--- config.mk ---
export PLATFORM = ihp-sg13g2
export DESIGN_NAME = uart_rx_oversample_flat
export DESIGN_NICKNAME = d
export VERILOG_FILES = /design/src/rtl/uart_rx_oversample_if.sv /design/src/rtl/uart_rx_oversample.sv /design/src/flat_wrapper.sv
export SDC_FILE = /design/constraint.sdc
export NUM_CORES = 1
export LEC_CHECK = 0
export ABC_AREA = 0
export CAP_MARGIN = 20
export CORE_MARGIN = 22
export CORE_UTILIZATION = 61
export DETAILED_ROUTE_END_ITERATION = 12
export DONT_BUFFER_PORTS = 1
export GPL_TIMING_DRIVEN = 0
export PLACE_DENSITY = 0.81
export SETUP_SLACK_MARGIN = 0.3
export SLEW_MARGIN = 5
export SYNTH_ARGS = -nofsm -noshare
export SYNTH_HDL_FRONTEND = slang
export SYNTH_SLANG_ARGS = --single-unit
export TNS_END_PERCENT = 5
--- constraint.sdc ---
create_clock -name clk -period 1.9 [get_ports clk]
set_clock_uncertainty 0.15 [all_clocks]
set_input_delay 0.095 -clock clk [delete_from_list [all_inputs] [get_ports clk]]
set_output_delay 0.095 -clock clk [all_outputs]
set_load 0.05 [all_outputs]
--- src/rtl/uart_rx_oversample_if.sv ---
// Signal bundle for uart_rx_oversample: the serial line in, the received word and status out.
// The slave modport is the receiver; the master modport is whatever drives the line and consumes words.
interface uart_rx_oversample_if #(
  parameter int DATA_BITS = 8
);
  logic                 rxd;
  logic [DATA_BITS-1:0] out;
  logic                 outclk;
  logic                 frame_err;
  logic                 parity_err;
  logic                 busy;

  modport master (output rxd, input out, outclk, frame_err, parity_err, busy);
  modport slave  (input rxd, output out, outclk, frame_err, parity_err, busy);
endinterface

--- src/rtl/uart_rx_oversample.sv ---
// Oversampling UART receiver: samples each bit at its centre, LSB-first, with framing and break handling.
// Define UART_RX_PARITY_EN to add a parity bit between the data bits and the stop bit.
module uart_rx_oversample #(
  parameter int CYCLES_PER_BIT = 10,
  parameter int DATA_BITS      = 8,
  parameter int PARITY_ODD     = 0
) (
  input logic                 clk,
  input logic                 rst,
  uart_rx_oversample_if.slave bus
);

  localparam int CW = $clog2(CYCLES_PER_BIT);
  localparam int BW = $clog2(DATA_BITS + 1);

  localparam logic [CW-1:0] HALF_LAST = CW'(CYCLES_PER_BIT / 2 - 1);
  localparam logic [CW-1:0] BIT_LAST  = CW'(CYCLES_PER_BIT - 1);
  localparam logic [BW-1:0] DATA_LAST = BW'(DATA_BITS - 1);

  localparam logic [2:0] IDLE   = 3'd0;
  localparam logic [2:0] START  = 3'd1;
  localparam logic [2:0] DATA   = 3'd2;
`ifdef UART_RX_PARITY_EN
  localparam logic [2:0] PARITY = 3'd3;
`endif
  localparam logic [2:0] STOP   = 3'd4;
  localparam logic [2:0] BREAK  = 3'd5;

  if (CYCLES_PER_BIT < 4 || (CYCLES_PER_BIT % 2) != 0 || DATA_BITS < 5 || DATA_BITS > 9 ||
      PARITY_ODD < 0 || PARITY_ODD > 1) begin : g_param_check
    $error("uart_rx_oversample: illegal parameter value");
  end

  logic                 sync1_q, sync2_q;
  logic                 srx;
  logic [2:0]           state_q, state_d;
  logic [CW-1:0]        cyc_q, cyc_d;
  logic [BW-1:0]        bit_q, bit_d;
  logic [DATA_BITS-1:0] shift_q, shift_d;
  logic [DATA_BITS-1:0] out_q, out_d;
  logic                 outclk_q, outclk_d;
  logic                 frame_err_q, frame_err_d;
`ifdef UART_RX_PARITY_EN
  logic                 par_q, par_d;
  logic                 parity_err_q, parity_err_d;
`endif

  assign srx = sync2_q;

  // Every bit period after START counts a full bit; START counts only half so sampling lands mid-bit.
  always_comb begin
    state_d     = state_q;
    cyc_d       = cyc_q;
    bit_d       = bit_q;
    shift_d     = shift_q;
    out_d       = out_q;
    outclk_d    = 1'b0;
    frame_err_d = 1'b0;
`ifdef UART_RX_PARITY_EN
    par_d        = par_q;
    parity_err_d = 1'b0;
`endif
    case (state_q)
      IDLE: begin
        if (!srx) begin
          state_d = START;
          cyc_d   = '0;
          bit_d   = '0;
        end
      end
      START: begin
        if (cyc_q == HALF_LAST) begin
          cyc_d   = '0;
          state_d = srx ? IDLE : DATA;
        end else begin
          cyc_d = cyc_q + 1'b1;
        end
      end
      DATA: begin
        if (cyc_q == BIT_LAST) begin
          cyc_d   = '0;
          shift_d = {srx, shift_q[DATA_BITS-1:1]};
          bit_d   = bit_q + 1'b1;
          if (bit_q == DATA_LAST) begin
`ifdef UART_RX_PARITY_EN
            state_d = PARITY;
`else
            state_d = STOP;
`endif
          end
        end else begin
          cyc_d = cyc_q + 1'b1;
        end
      end
`ifdef UART_RX_PARITY_EN
      PARITY: begin
        if (cyc_q == BIT_LAST) begin
          cyc_d   = '0;
          par_d   = srx;
          state_d = STOP;
        end else begin
          cyc_d = cyc_q + 1'b1;
        end
      end
`endif
      STOP: begin
        if (cyc_q == BIT_LAST) begin
          cyc_d       = '0;
          bit_d       = '0;
          out_d       = shift_q;
          outclk_d    = 1'b1;
          frame_err_d = !srx;
`ifdef UART_RX_PARITY_EN
          parity_err_d = ((^shift_q) ^ par_q) != (PARITY_ODD != 0);
`endif
          state_d     = srx ? IDLE : BREAK;
        end else begin
          cyc_d = cyc_q + 1'b1;
        end
      end
      BREAK: begin
        if (srx) begin
          state_d = IDLE;
        end
      end
      default: begin
        state_d = IDLE;
      end
    endcase
  end

  // Sync flops reset to the idle line level so reset release never looks like a start edge.
  always_ff @(posedge clk or posedge rst) begin
    if (rst) begin
      sync1_q     <= 1'b1;
      sync2_q     <= 1'b1;
      state_q     <= IDLE;
      cyc_q       <= '0;
      bit_q       <= '0;
      shift_q     <= '0;
      out_q       <= '0;
      outclk_q    <= 1'b0;
      frame_err_q <= 1'b0;
`ifdef UART_RX_PARITY_EN
      par_q        <= 1'b0;
      parity_err_q <= 1'b0;
`endif
    end else begin
      sync1_q     <= bus.rxd;
      sync2_q     <= sync1_q;
      state_q     <= state_d;
      cyc_q       <= cyc_d;
      bit_q       <= bit_d;
      shift_q     <= shift_d;
      out_q       <= out_d;
      outclk_q    <= outclk_d;
      frame_err_q <= frame_err_d;
`ifdef UART_RX_PARITY_EN
      par_q        <= par_d;
      parity_err_q <= parity_err_d;
`endif
    end
  end

  assign bus.out       = out_q;
  assign bus.outclk    = outclk_q;
  assign bus.frame_err = frame_err_q;
  assign bus.busy      = (state_q != IDLE);
`ifdef UART_RX_PARITY_EN
  assign bus.parity_err = parity_err_q;
`else
  assign bus.parity_err = 1'b0;
`endif

endmodule

--- src/flat_wrapper.sv ---
// flat-port wrapper written by rule: the top's interface ports become plain ports
module uart_rx_oversample_flat 
#(
  parameter int CYCLES_PER_BIT = 10,
  parameter int DATA_BITS      = 8,
  parameter int PARITY_ODD     = 0
)
  (clk, rst, bus_rxd, bus_out, bus_outclk, bus_frame_err, bus_parity_err, bus_busy);
  uart_rx_oversample_if #(.DATA_BITS(DATA_BITS)) bus_i ();
  input logic clk;
  input logic rst;
  input wire logic [$bits(bus_i.rxd)-1:0] bus_rxd;
  output wire logic [$bits(bus_i.out)-1:0] bus_out;
  output wire logic [$bits(bus_i.outclk)-1:0] bus_outclk;
  output wire logic [$bits(bus_i.frame_err)-1:0] bus_frame_err;
  output wire logic [$bits(bus_i.parity_err)-1:0] bus_parity_err;
  output wire logic [$bits(bus_i.busy)-1:0] bus_busy;
  assign bus_i.rxd = bus_rxd;
  assign bus_out = bus_i.out;
  assign bus_outclk = bus_i.outclk;
  assign bus_frame_err = bus_i.frame_err;
  assign bus_parity_err = bus_i.parity_err;
  assign bus_busy = bus_i.busy;
  uart_rx_oversample #(.CYCLES_PER_BIT(CYCLES_PER_BIT), .DATA_BITS(DATA_BITS), .PARITY_ODD(PARITY_ODD)) u_core (.clk(clk), .rst(rst), .bus(bus_i));
endmodule
; Word level (Yosys, flattened, before mapping)
; Cells that the tools add are included.
; W data, S select, Z words.
[classes]
addsub = 2
bitwise_logic = 0
multipliers = 0
eq_ne = 13
shift = 0
reduce_logical = 11
n_div = 0
mux = 20
magnitude_cmp = 0
[op_table]
columns = operator, count
row1 = $pmux W4 S3, 2
row2 = $mux W3, 7
row3 = $mux W4, 5
row4 = $pmux W3 S5, 1
row5 = $ne A2 B1 Y1 const B, 5
row6 = $reduce_bool A3 Y1, 3
row7 = $add A4 B1 Y4 const B, 2
row8 = $eq A4 B3 Y1 const B, 2
row9 = $eq A3 B3 Y1 const B, 2
row10 = $reduce_and A2 Y1, 3
row11 = $reduce_and A6 Y1, 1
row12 = $eq A4 B4 Y1 const B, 1
row13 = $mux W1, 4
row14 = $reduce_and A4 Y1, 1
row15 = $eq A3 B1 Y1 const B, 1
row16 = $eq A3 B2 Y1 const B, 1
row17 = $logic_not A3 Y1, 1
row18 = $mux W2, 1
row19 = $ne A2 B2 Y1 const B, 1
row20 = $reduce_or A2 Y1, 1
row21 = $logic_not A1 Y1, 1
[totals]
mem_bits_ro = 0
ramBits = 0
register_bits = 31
inputBits = 3
word_cells = 55
output_inout_bits = 12
mem_count = 0
latchBits = 0

; Longest topological paths before layout
; Gate-level depths: netlist of the first run.
[depth]
word_depth = 4
mapped_depth = 6
ltp_nobuf = 5

; Least setup slack after synthesis of the first run
; OpenSTA, ideal clock, no wires.
[synth_path]
path_type = flip-flop to flip-flop
startpoint = reg u_core.state_q[0]
endpoint = reg u_core.cyc_q[3]
setup_time_ns = 0.122
path_slack_ns = 0.613
path_buffers = 1
period_less_slack_ns = 1.287
required_ns = 1.628
path_stages_with_launch = 7
t_arrival_ns = 1.015
path_cell_list = dfrbpq_1 > buf_2 > nor3_2 > inv_1 > o21ai_1 > nand2b_1 > o21ai_1
[synth_between]
elab_chain_cells = 4
word_cells_on_any_way = 9
classes_between = 4 x eq/ne / 1 x mux / 4 x reduce/logical
[synth_rtl]
columns = element, line
row1 = from (decl), uart_rx_oversample.sv:36  ; logic [2:0] state_q, state_d;
row2 = from (signal assigned), uart_rx_oversample.sv:151  ; state_q <= state_d;
row3 = $eq A3 B2 Y1 or $eq A3 B3 Y1 (tied branches), uart_rx_oversample.sv:63  ; case (state_q)
row4 = $reduce_or A2 Y1 (no source line), n/a
row5 = $reduce_bool A3 Y1 (no source line), n/a
row6 = $reduce_and A2 Y1 (no source line), n/a
row7 = to (signal assigned), uart_rx_oversample.sv:152  ; cyc_q <= cyc_d;
row8 = to (decl), uart_rx_oversample.sv:37  ; logic [CW-1:0] cyc_q, cyc_d;
; Parallel ways exist; a longest one is shown, timed or not.
; A chain may end at the register's enable or synchronous reset.

; Worst setup path after layout of the first run
[layout_path]
startpoint = reg u_core.cyc_q[0]
endpoint = reg u_core.shift_q[6]
[layout_between]
elab_chain_cells = 2
[layout_rtl]
columns = element, line
row1 = $eq A4 B4 Y1, uart_rx_oversample.sv:80  ; if (cyc_q == BIT_LAST) begin
row2 = $reduce_and A2 Y1 (no source line), n/a
row3 = to (signal assigned), uart_rx_oversample.sv:154  ; shift_q <= shift_d;
row4 = to (decl), uart_rx_oversample.sv:39  ; logic [DATA_BITS-1:0] shift_q, shift_d;
; No other way between the ends.

==> impl_metrics.env, run 1 <==
export IMPL_ys_seq_area_frac=0.606
export IMPL_syn_inst=124
export IMPL_p_leak_nw=86.3
export IMPL_die_y_um=108
export IMPL_path_cells="nand2b_1 -> nor3_2 -> nand3_1 -> buf_4 -> buf_1 -> mux2_1"
export IMPL_vias=906
export IMPL_placed_cell_area_sq_um=2590
export IMPL_peakVddDrop_mv=2.66
export IMPL_avgSynthCellArea_sq_um=20.2
export IMPL_end_kind="register"
export IMPL_holdCritPathClass="register to register"
export IMPL_root_buffer="buf_2"
export IMPL_antenna_found_initial=0
export IMPL_dr_pass1_iters=4
export IMPL_path_class="register to register"
export IMPL_drc=0
export IMPL_hold_violations=0
export IMPL_synth_area_sq_um=2510
export IMPL_io_pins=15
export IMPL_cts_tree="built"
export IMPL_cts_resized=0
export IMPL_grt_max_degree=9
export IMPL_syn2layout_area_growth_pct=7.67
export IMPL_max_cap_violations=0
export IMPL_setup_viol=0
export IMPL_wl_per_cell_um=24.9
export IMPL_rsz0062_at_grt="true"
export IMPL_drtAntennaViolNets=0
export IMPL_period_share=0.818
export IMPL_ys_ff_latch=31
export IMPL_fillers=176
export IMPL_numCtsBuffers=9
export IMPL_fin_crit_ps=1560
export IMPL_fp_dieW_um=108
export IMPL_finalInstanceArea_sq_um=2700
export IMPL_crit_fanout=8
export IMPL_max_stage_delay_ps=250
export IMPL_cts_buffer_depth=2
export IMPL_final_max_slew_violation_count=0
export IMPL_io_buffers=0
export IMPL_clk_pin_slew_ps=50
export IMPL_drt_initial_drc_count=49
export IMPL_num_rows=16
export IMPL_final_nets=151
export IMPL_synth_cell_types=23
export IMPL_fmax_mhz=643
export IMPL_cp_start_kind="register"
export IMPL_cts_sinks=31
export IMPL_layout_drive_gt1_share=0.116
export IMPL_overflow=0
export IMPL_drv_fanout=0
export IMPL_layout_commonest_cell="dfrbpq_1"
export IMPL_layout_common_cells="31 x dfrbpq_1, 16 x o21ai_1, 15 x mux2_1"
export IMPL_die_area_sq_um=11700
export IMPL_powerDensity_nw_per_um2=563
export IMPL_place_gp_congestion=0.500
export IMPL_dp_hpwl_mm=2.77
export IMPL_synth_warnings=1
export IMPL_initial_utilization=0.649
export IMPL_grt_pass1_vias=911
export IMPL_via_per_inst=6.16
export IMPL_tns_ps=0
export IMPL_htree_levels=3
export IMPL_slew_headroom=0.900
export IMPL_track_usage=0.0463
export IMPL_grt_first_pass_wirelength_mm=5.93
export IMPL_taps=0
export IMPL_status="complete, no violations"
export IMPL_arrival_ps=1500
export IMPL_routed_wl_mm=3.66
export IMPL_n_antenna_cell=0
export IMPL_timing_critical_path_required_ps=1850
export IMPL_synthesis_nets=127
export IMPL_coreArea_sq_um=3860
export IMPL_tightestPinTransition_ps=251
export IMPL_cpMaxStageDelayCell="nand3_1"
export IMPL_clock_latency_ps=220
[metrics by stage]
step,power (mW),setup slack (ps),hold slack (ps),cells,util
after floorplan,1.23,613,-4.16,124,-
after global placement,1.26,487,-3.30,124,0.649
after detailed placement,1.29,340,-2.73,135,0.670
after CTS,1.51,314,51.0,146,0.697
after global routing,1.59,206,56.2,147,0.699
final,1.52,345,50.4,147,0.699
[cell usage after synthesis]
| master | count | share of area |
|---|---|---|
| o21ai_1 | 16 | 0.058 |
| dfrbpq_1 | 31 | 0.61 |
| buf_2 | 4 | 0.014 |
| nor2b_1 | 1 | 0.0036 |
| nor3_2 | 2 | 0.013 |
| or2_1 | 2 | 0.0072 |
| inv_1 | 5 | 0.011 |
| a21o_1 | 4 | 0.020 |
| tielo | 1 | 0.0029 |
| mux2_1 | 15 | 0.11 |
| buf_1 | 1 | 0.0029 |
| nor2_1 | 9 | 0.026 |
| nand2b_1 | 8 | 0.029 |
| nand3_1 | 2 | 0.0072 |
| a21oi_1 | 2 | 0.0072 |
| nand2_1 | 9 | 0.026 |
| xor2_1 | 2 | 0.012 |
| and2_1 | 4 | 0.014 |
| and3_1 | 1 | 0.0051 |
| a221oi_1 | 1 | 0.0058 |
| a22oi_1 | 2 | 0.0087 |
| buf_4 | 1 | 0.0058 |
| xnor2_1 | 1 | 0.0058 |
[path summary, 6_finish.rpt]
path	from	to	slack, ps	cells after the start
worst min register to register	u_core.sync1_q$_DFF_PP1_	u_core.srx$_DFF_PP1_	50	0
max in group asynchronous	rst	u_core.bus.out[3]$_DFFE_PP0P_	1170	4
min in group asynchronous	rst	u_core.shift_q[7]$_DFFE_PP0P_	170	3
worst min-delay path	u_core.sync1_q$_DFF_PP1_	u_core.srx$_DFF_PP1_	50	0
worst max-delay path	u_core.cyc_q[0]$_DFFE_PP0P_	u_core.shift_q[6]$_DFFE_PP0P_	340	6
worst max register to register	u_core.cyc_q[0]$_DFFE_PP0P_	u_core.shift_q[6]$_DFFE_PP0P_	340	6
[timing repair]
action / CTS / global route
setup buffers: 0 / 1
hold buffers: 1 / 0
endpoints found under the setup margin: 0 / 18
hold endpoints to repair: 1 / 0
[registers in the layout, indices dropped and copies added (netlist names)]
name                  flops
u_core.bus.frame_err      1
u_core.shift_q            8
u_core.bit_q              4
u_core.bus.out            8
u_core.bus.outclk         1
u_core.sync1_q            1
u_core.srx                1
u_core.cyc_q              4
u_core.state_q            3
[where the power goes]
group | total, mW | switching [mW] | internal, mW
registers | 0.992 | 0.0305 | 0.961
clock network | 0.227 | 0.133 | 0.0942
logic | 0.302 | 0.191 | 0.111
total | 1.52 | 0.354 | 1.17
[kinds of logic after synthesis]
kind of cell              synth area share
muxes                                0.109
and+or+nand+nor                      0.132
AOI/OAI and AO/OA                   0.0998
DFF                                  0.606
other                              0.00289
buffers and inverters               0.0340
xor gates and xnor gates            0.0174
[per-layer routing]
layer | wire (um) | GRT usage
Metal2 | 2120 | 0.128
Metal3 | 1480 | 0.0656
Metal4 | 52 | 0
Metal5 | 0 | 0
[layout make-up]
class | instances | area (sq um) | share of cell area
Clock inverter | 1 | 5.44 | 0.00202
Clock buffer | 9 | 81.6 | 0.0302
Tie cell | 1 | 7.26 | 0.00269
Buffer | 6 | 58.1 | 0.0215
Timing Repair Buffer | 13 | 105 | 0.0390
Sequential cell | 31 | 1520 | 0.562
Multi-Input combinational cell | 81 | 896 | 0.332
Inverter | 5 | 27.2 | 0.0101
[worst max-delay path: cells and delay by family (launching register included)]
family	cells	cell delay, ps
buffers and inverters	2	310
and+or+nand+nor	3	560
DFF	1	240
muxes	1	170
Power figures use the tool's default switching activity.
==> run 2: changes to the inputs <==
CORE_UTILIZATION = 54   (was 61)
PLACE_DENSITY = 0.76   (was 0.81)
clock period = 1.4 ns   (was 1.9 ns; I/O delays follow)
==> impl_metrics.env, run 2 (synthesis results as in run 1) <==
export IMPL_layout_drive_gt1_share=0.164
export IMPL_cp_start_kind="register"
export IMPL_layout_commonest_cell="dfrbpq_1"
export IMPL_cts_tree="built"
export IMPL_switching_share=0.234
export IMPL_crit_top_cell="o21ai_1"
export IMPL_antenna_found_initial=0
export IMPL_p_leak_nw=107
export IMPL_dp_hpwl_mm=2.62
export IMPL_drc=0
export IMPL_r2r_cells=8
export IMPL_path_cells="buf_8 -> buf_16 -> nor3_2 -> inv_4 -> o21ai_1 -> buf_2 -> nand2b_1 -> o21ai_1"
export IMPL_fmax_mhz=794
export IMPL_crit_fanout=7
export IMPL_setup_slack_ps=141
export IMPL_seqPwrFrac=0.593
export IMPL_crit_family="buffers and inverters"
export IMPL_dr_pass1_iters=4
export IMPL_place_gp_congestion=0.486
export IMPL_seq_area_sq_um=1520
export IMPL_r2r_slack_ps=140
export IMPL_clk_pin_slew_ps=70
export IMPL_io_pins=15
export IMPL_p_clk_frac=0.167
export IMPL_fillers=192
export IMPL_holdPathStages=0
export IMPL_wl_per_cell_um=23.7
export IMPL_powerDensity_nw_per_um2=758
export IMPL_syn2layout_area_growth_pct=19.5
export IMPL_reg2reg_from="u_core.state_q[1]$_DFFE_PP0P_"
export IMPL_tightestPinTransition_ps=250
export IMPL_drtAntennaViolNets=0
export IMPL_clock_latency_ps=240
export IMPL_status="complete, no violations"
export IMPL_max_cap_violations=0
export IMPL_root_buffer="buf_2"
export IMPL_n_antenna_cell=0
export IMPL_taps=0
export IMPL_fin_total_pwr_mw=2.27
export IMPL_grt_pass1_vias=1056
export IMPL_multi_input_area_sq_um=900
export IMPL_fin_crit_ps=1260
export IMPL_peakVddDrop_mv=4.55
export IMPL_track_usage=0.0483
export IMPL_holdPathEnd="u_core.srx$_DFF_PP1_"
export IMPL_final_nets=163
export IMPL_period_share=0.900
export IMPL_fin_util=0.689
export IMPL_path_buf_inv=4
export IMPL_path_class="register to register"
export IMPL_rsz0062_at_grt="true"
export IMPL_initial_utilization=0.577
export IMPL_hold_path_startpoint="u_core.sync1_q$_DFF_PP1_"
export IMPL_drt_initial_drc_count=42
export IMPL_cts_sinks=31
export IMPL_routed_wl_mm=3.91
export IMPL_r2r_end="u_core.cyc_q[0]$_DFFE_PP0P_"
export IMPL_setup_viol=0
export IMPL_num_rows=17
export IMPL_intPower_mw=1.74
export IMPL_grt_max_degree=9
export IMPL_drv_fanout=0
export IMPL_die_y_um=112
export IMPL_holdCritPathClass="register to register"
export IMPL_overflow=0
export IMPL_grt_first_pass_wirelength_mm=6.43
export IMPL_htree_levels=3
export IMPL_timing_critical_path_required_ps=1360
export IMPL_io_buffers=0
export IMPL_combPwrFrac=0.240
export IMPL_coreArea_sq_um=4350
export IMPL_cpMaxStageDelayCell="dfrbpq_2"
export IMPL_max_stage_delay_ps=200
export IMPL_die_area_sq_um=12600
export IMPL_fp_dieW_um=112
export IMPL_numCtsBuffers=9
export IMPL_power_switching_mw=0.531
export IMPL_final_max_slew_violation_count=0
export IMPL_layout_common_cells="29 x dfrbpq_1, 23 x buf_1, 16 x o21ai_1"
export IMPL_end_kind="register"
export IMPL_slew_headroom=0.900
export IMPL_tns_ps=0
export IMPL_placed_cell_area_sq_um=2620
export IMPL_post_place_ws_ps=-163
export IMPL_arrival_ps=1220
export IMPL_hold_violations=0
export IMPL_vias=981
export IMPL_cts_buffer_depth=2
export IMPL_startpoint="u_core.state_q[1]$_DFFE_PP0P_"
export IMPL_finalInstanceArea_sq_um=3000
export IMPL_via_per_inst=5.95
## run 2: power by group through the flow
| stage | logic (mW) | registers, mW | clock network, mW |
|---|---|---|---|
| 4_1_cts | 0.466 | 1.34 | 0.386 |
| 5_1_grt | 0.597 | 1.35 | 0.422 |
| 6_report | 0.545 | 1.35 | 0.379 |
| 3_3_place_gp | 0.392 | 1.36 | 0 |
| 3_5_place_dp | 0.419 | 1.36 | 0 |
| 2_1_floorplan | 0.344 | 1.35 | 0 |
## run 2: final cells by class
class | instances | area share
Clock inverter | 1 | 0.00182
Sequential cell | 31 | 0.508
Clock buffer | 15 | 0.0418
Buffer | 6 | 0.0309
Inverter | 5 | 0.0109
Tie cell | 1 | 0.00242
Timing Repair Buffer | 25 | 0.104
Multi-Input combinational cell | 81 | 0.300
## run 2: worst register-to-register path, stage delays in order (launching register included)
cell and delay (ps):
dfrbpq_2 200, buf_8 80, buf_16 70, nor3_2 140, inv_4 100, o21ai_1 100, buf_2 120, nand2b_1 100
o21ai_1 70
## run 2: repair_timing
item | CTS | global route
pin swaps | 6 | 2
resized for setup | 13 | 4
hold buffers | 2 | 0
endpoints found under the hold margin | 3 | 0
setup buffers | 10 | 3
setup endpoints to repair | 27 | 29
## run 2: worst max path at each step
stage / endpoint / slack (ps) / depth (start not counted)
final: u_core.cyc_q[0]$_DFFE_PP0P_ / 140 / 8
after global routing: u_core.cyc_q[3]$_DFFE_PP0P_ / 40 / 8
after CTS: u_core.cyc_q[0]$_DFFE_PP0P_ / 150 / 8
after detailed placement: u_core.bit_q[0]$_DFFE_PP0P_ / -160 / 7
after global placement: u_core.shift_q[6]$_DFFE_PP0P_ / 100 / 5
after floorplan: u_core.cyc_q[1]$_DFFE_PP0P_ / 230 / 6
## run 2: layer usage
metal / vias up / routed length, um / GRT usage
Metal5: - / 0 / 0
Metal4: 0 / 83 / 0
Metal3: 11 / 1700 / 0.0753
Metal2: 451 / 2130 / 0.124
Metal1: 519 / - / -
## run 2: metrics by stage
step	std cells	hold WS (ps)
floorplan	124	-29.2
global route	165	59.8
finish	165	64.9
detailed placement	134	-21.6
global placement	124	-28.0
CTS	162	72.2
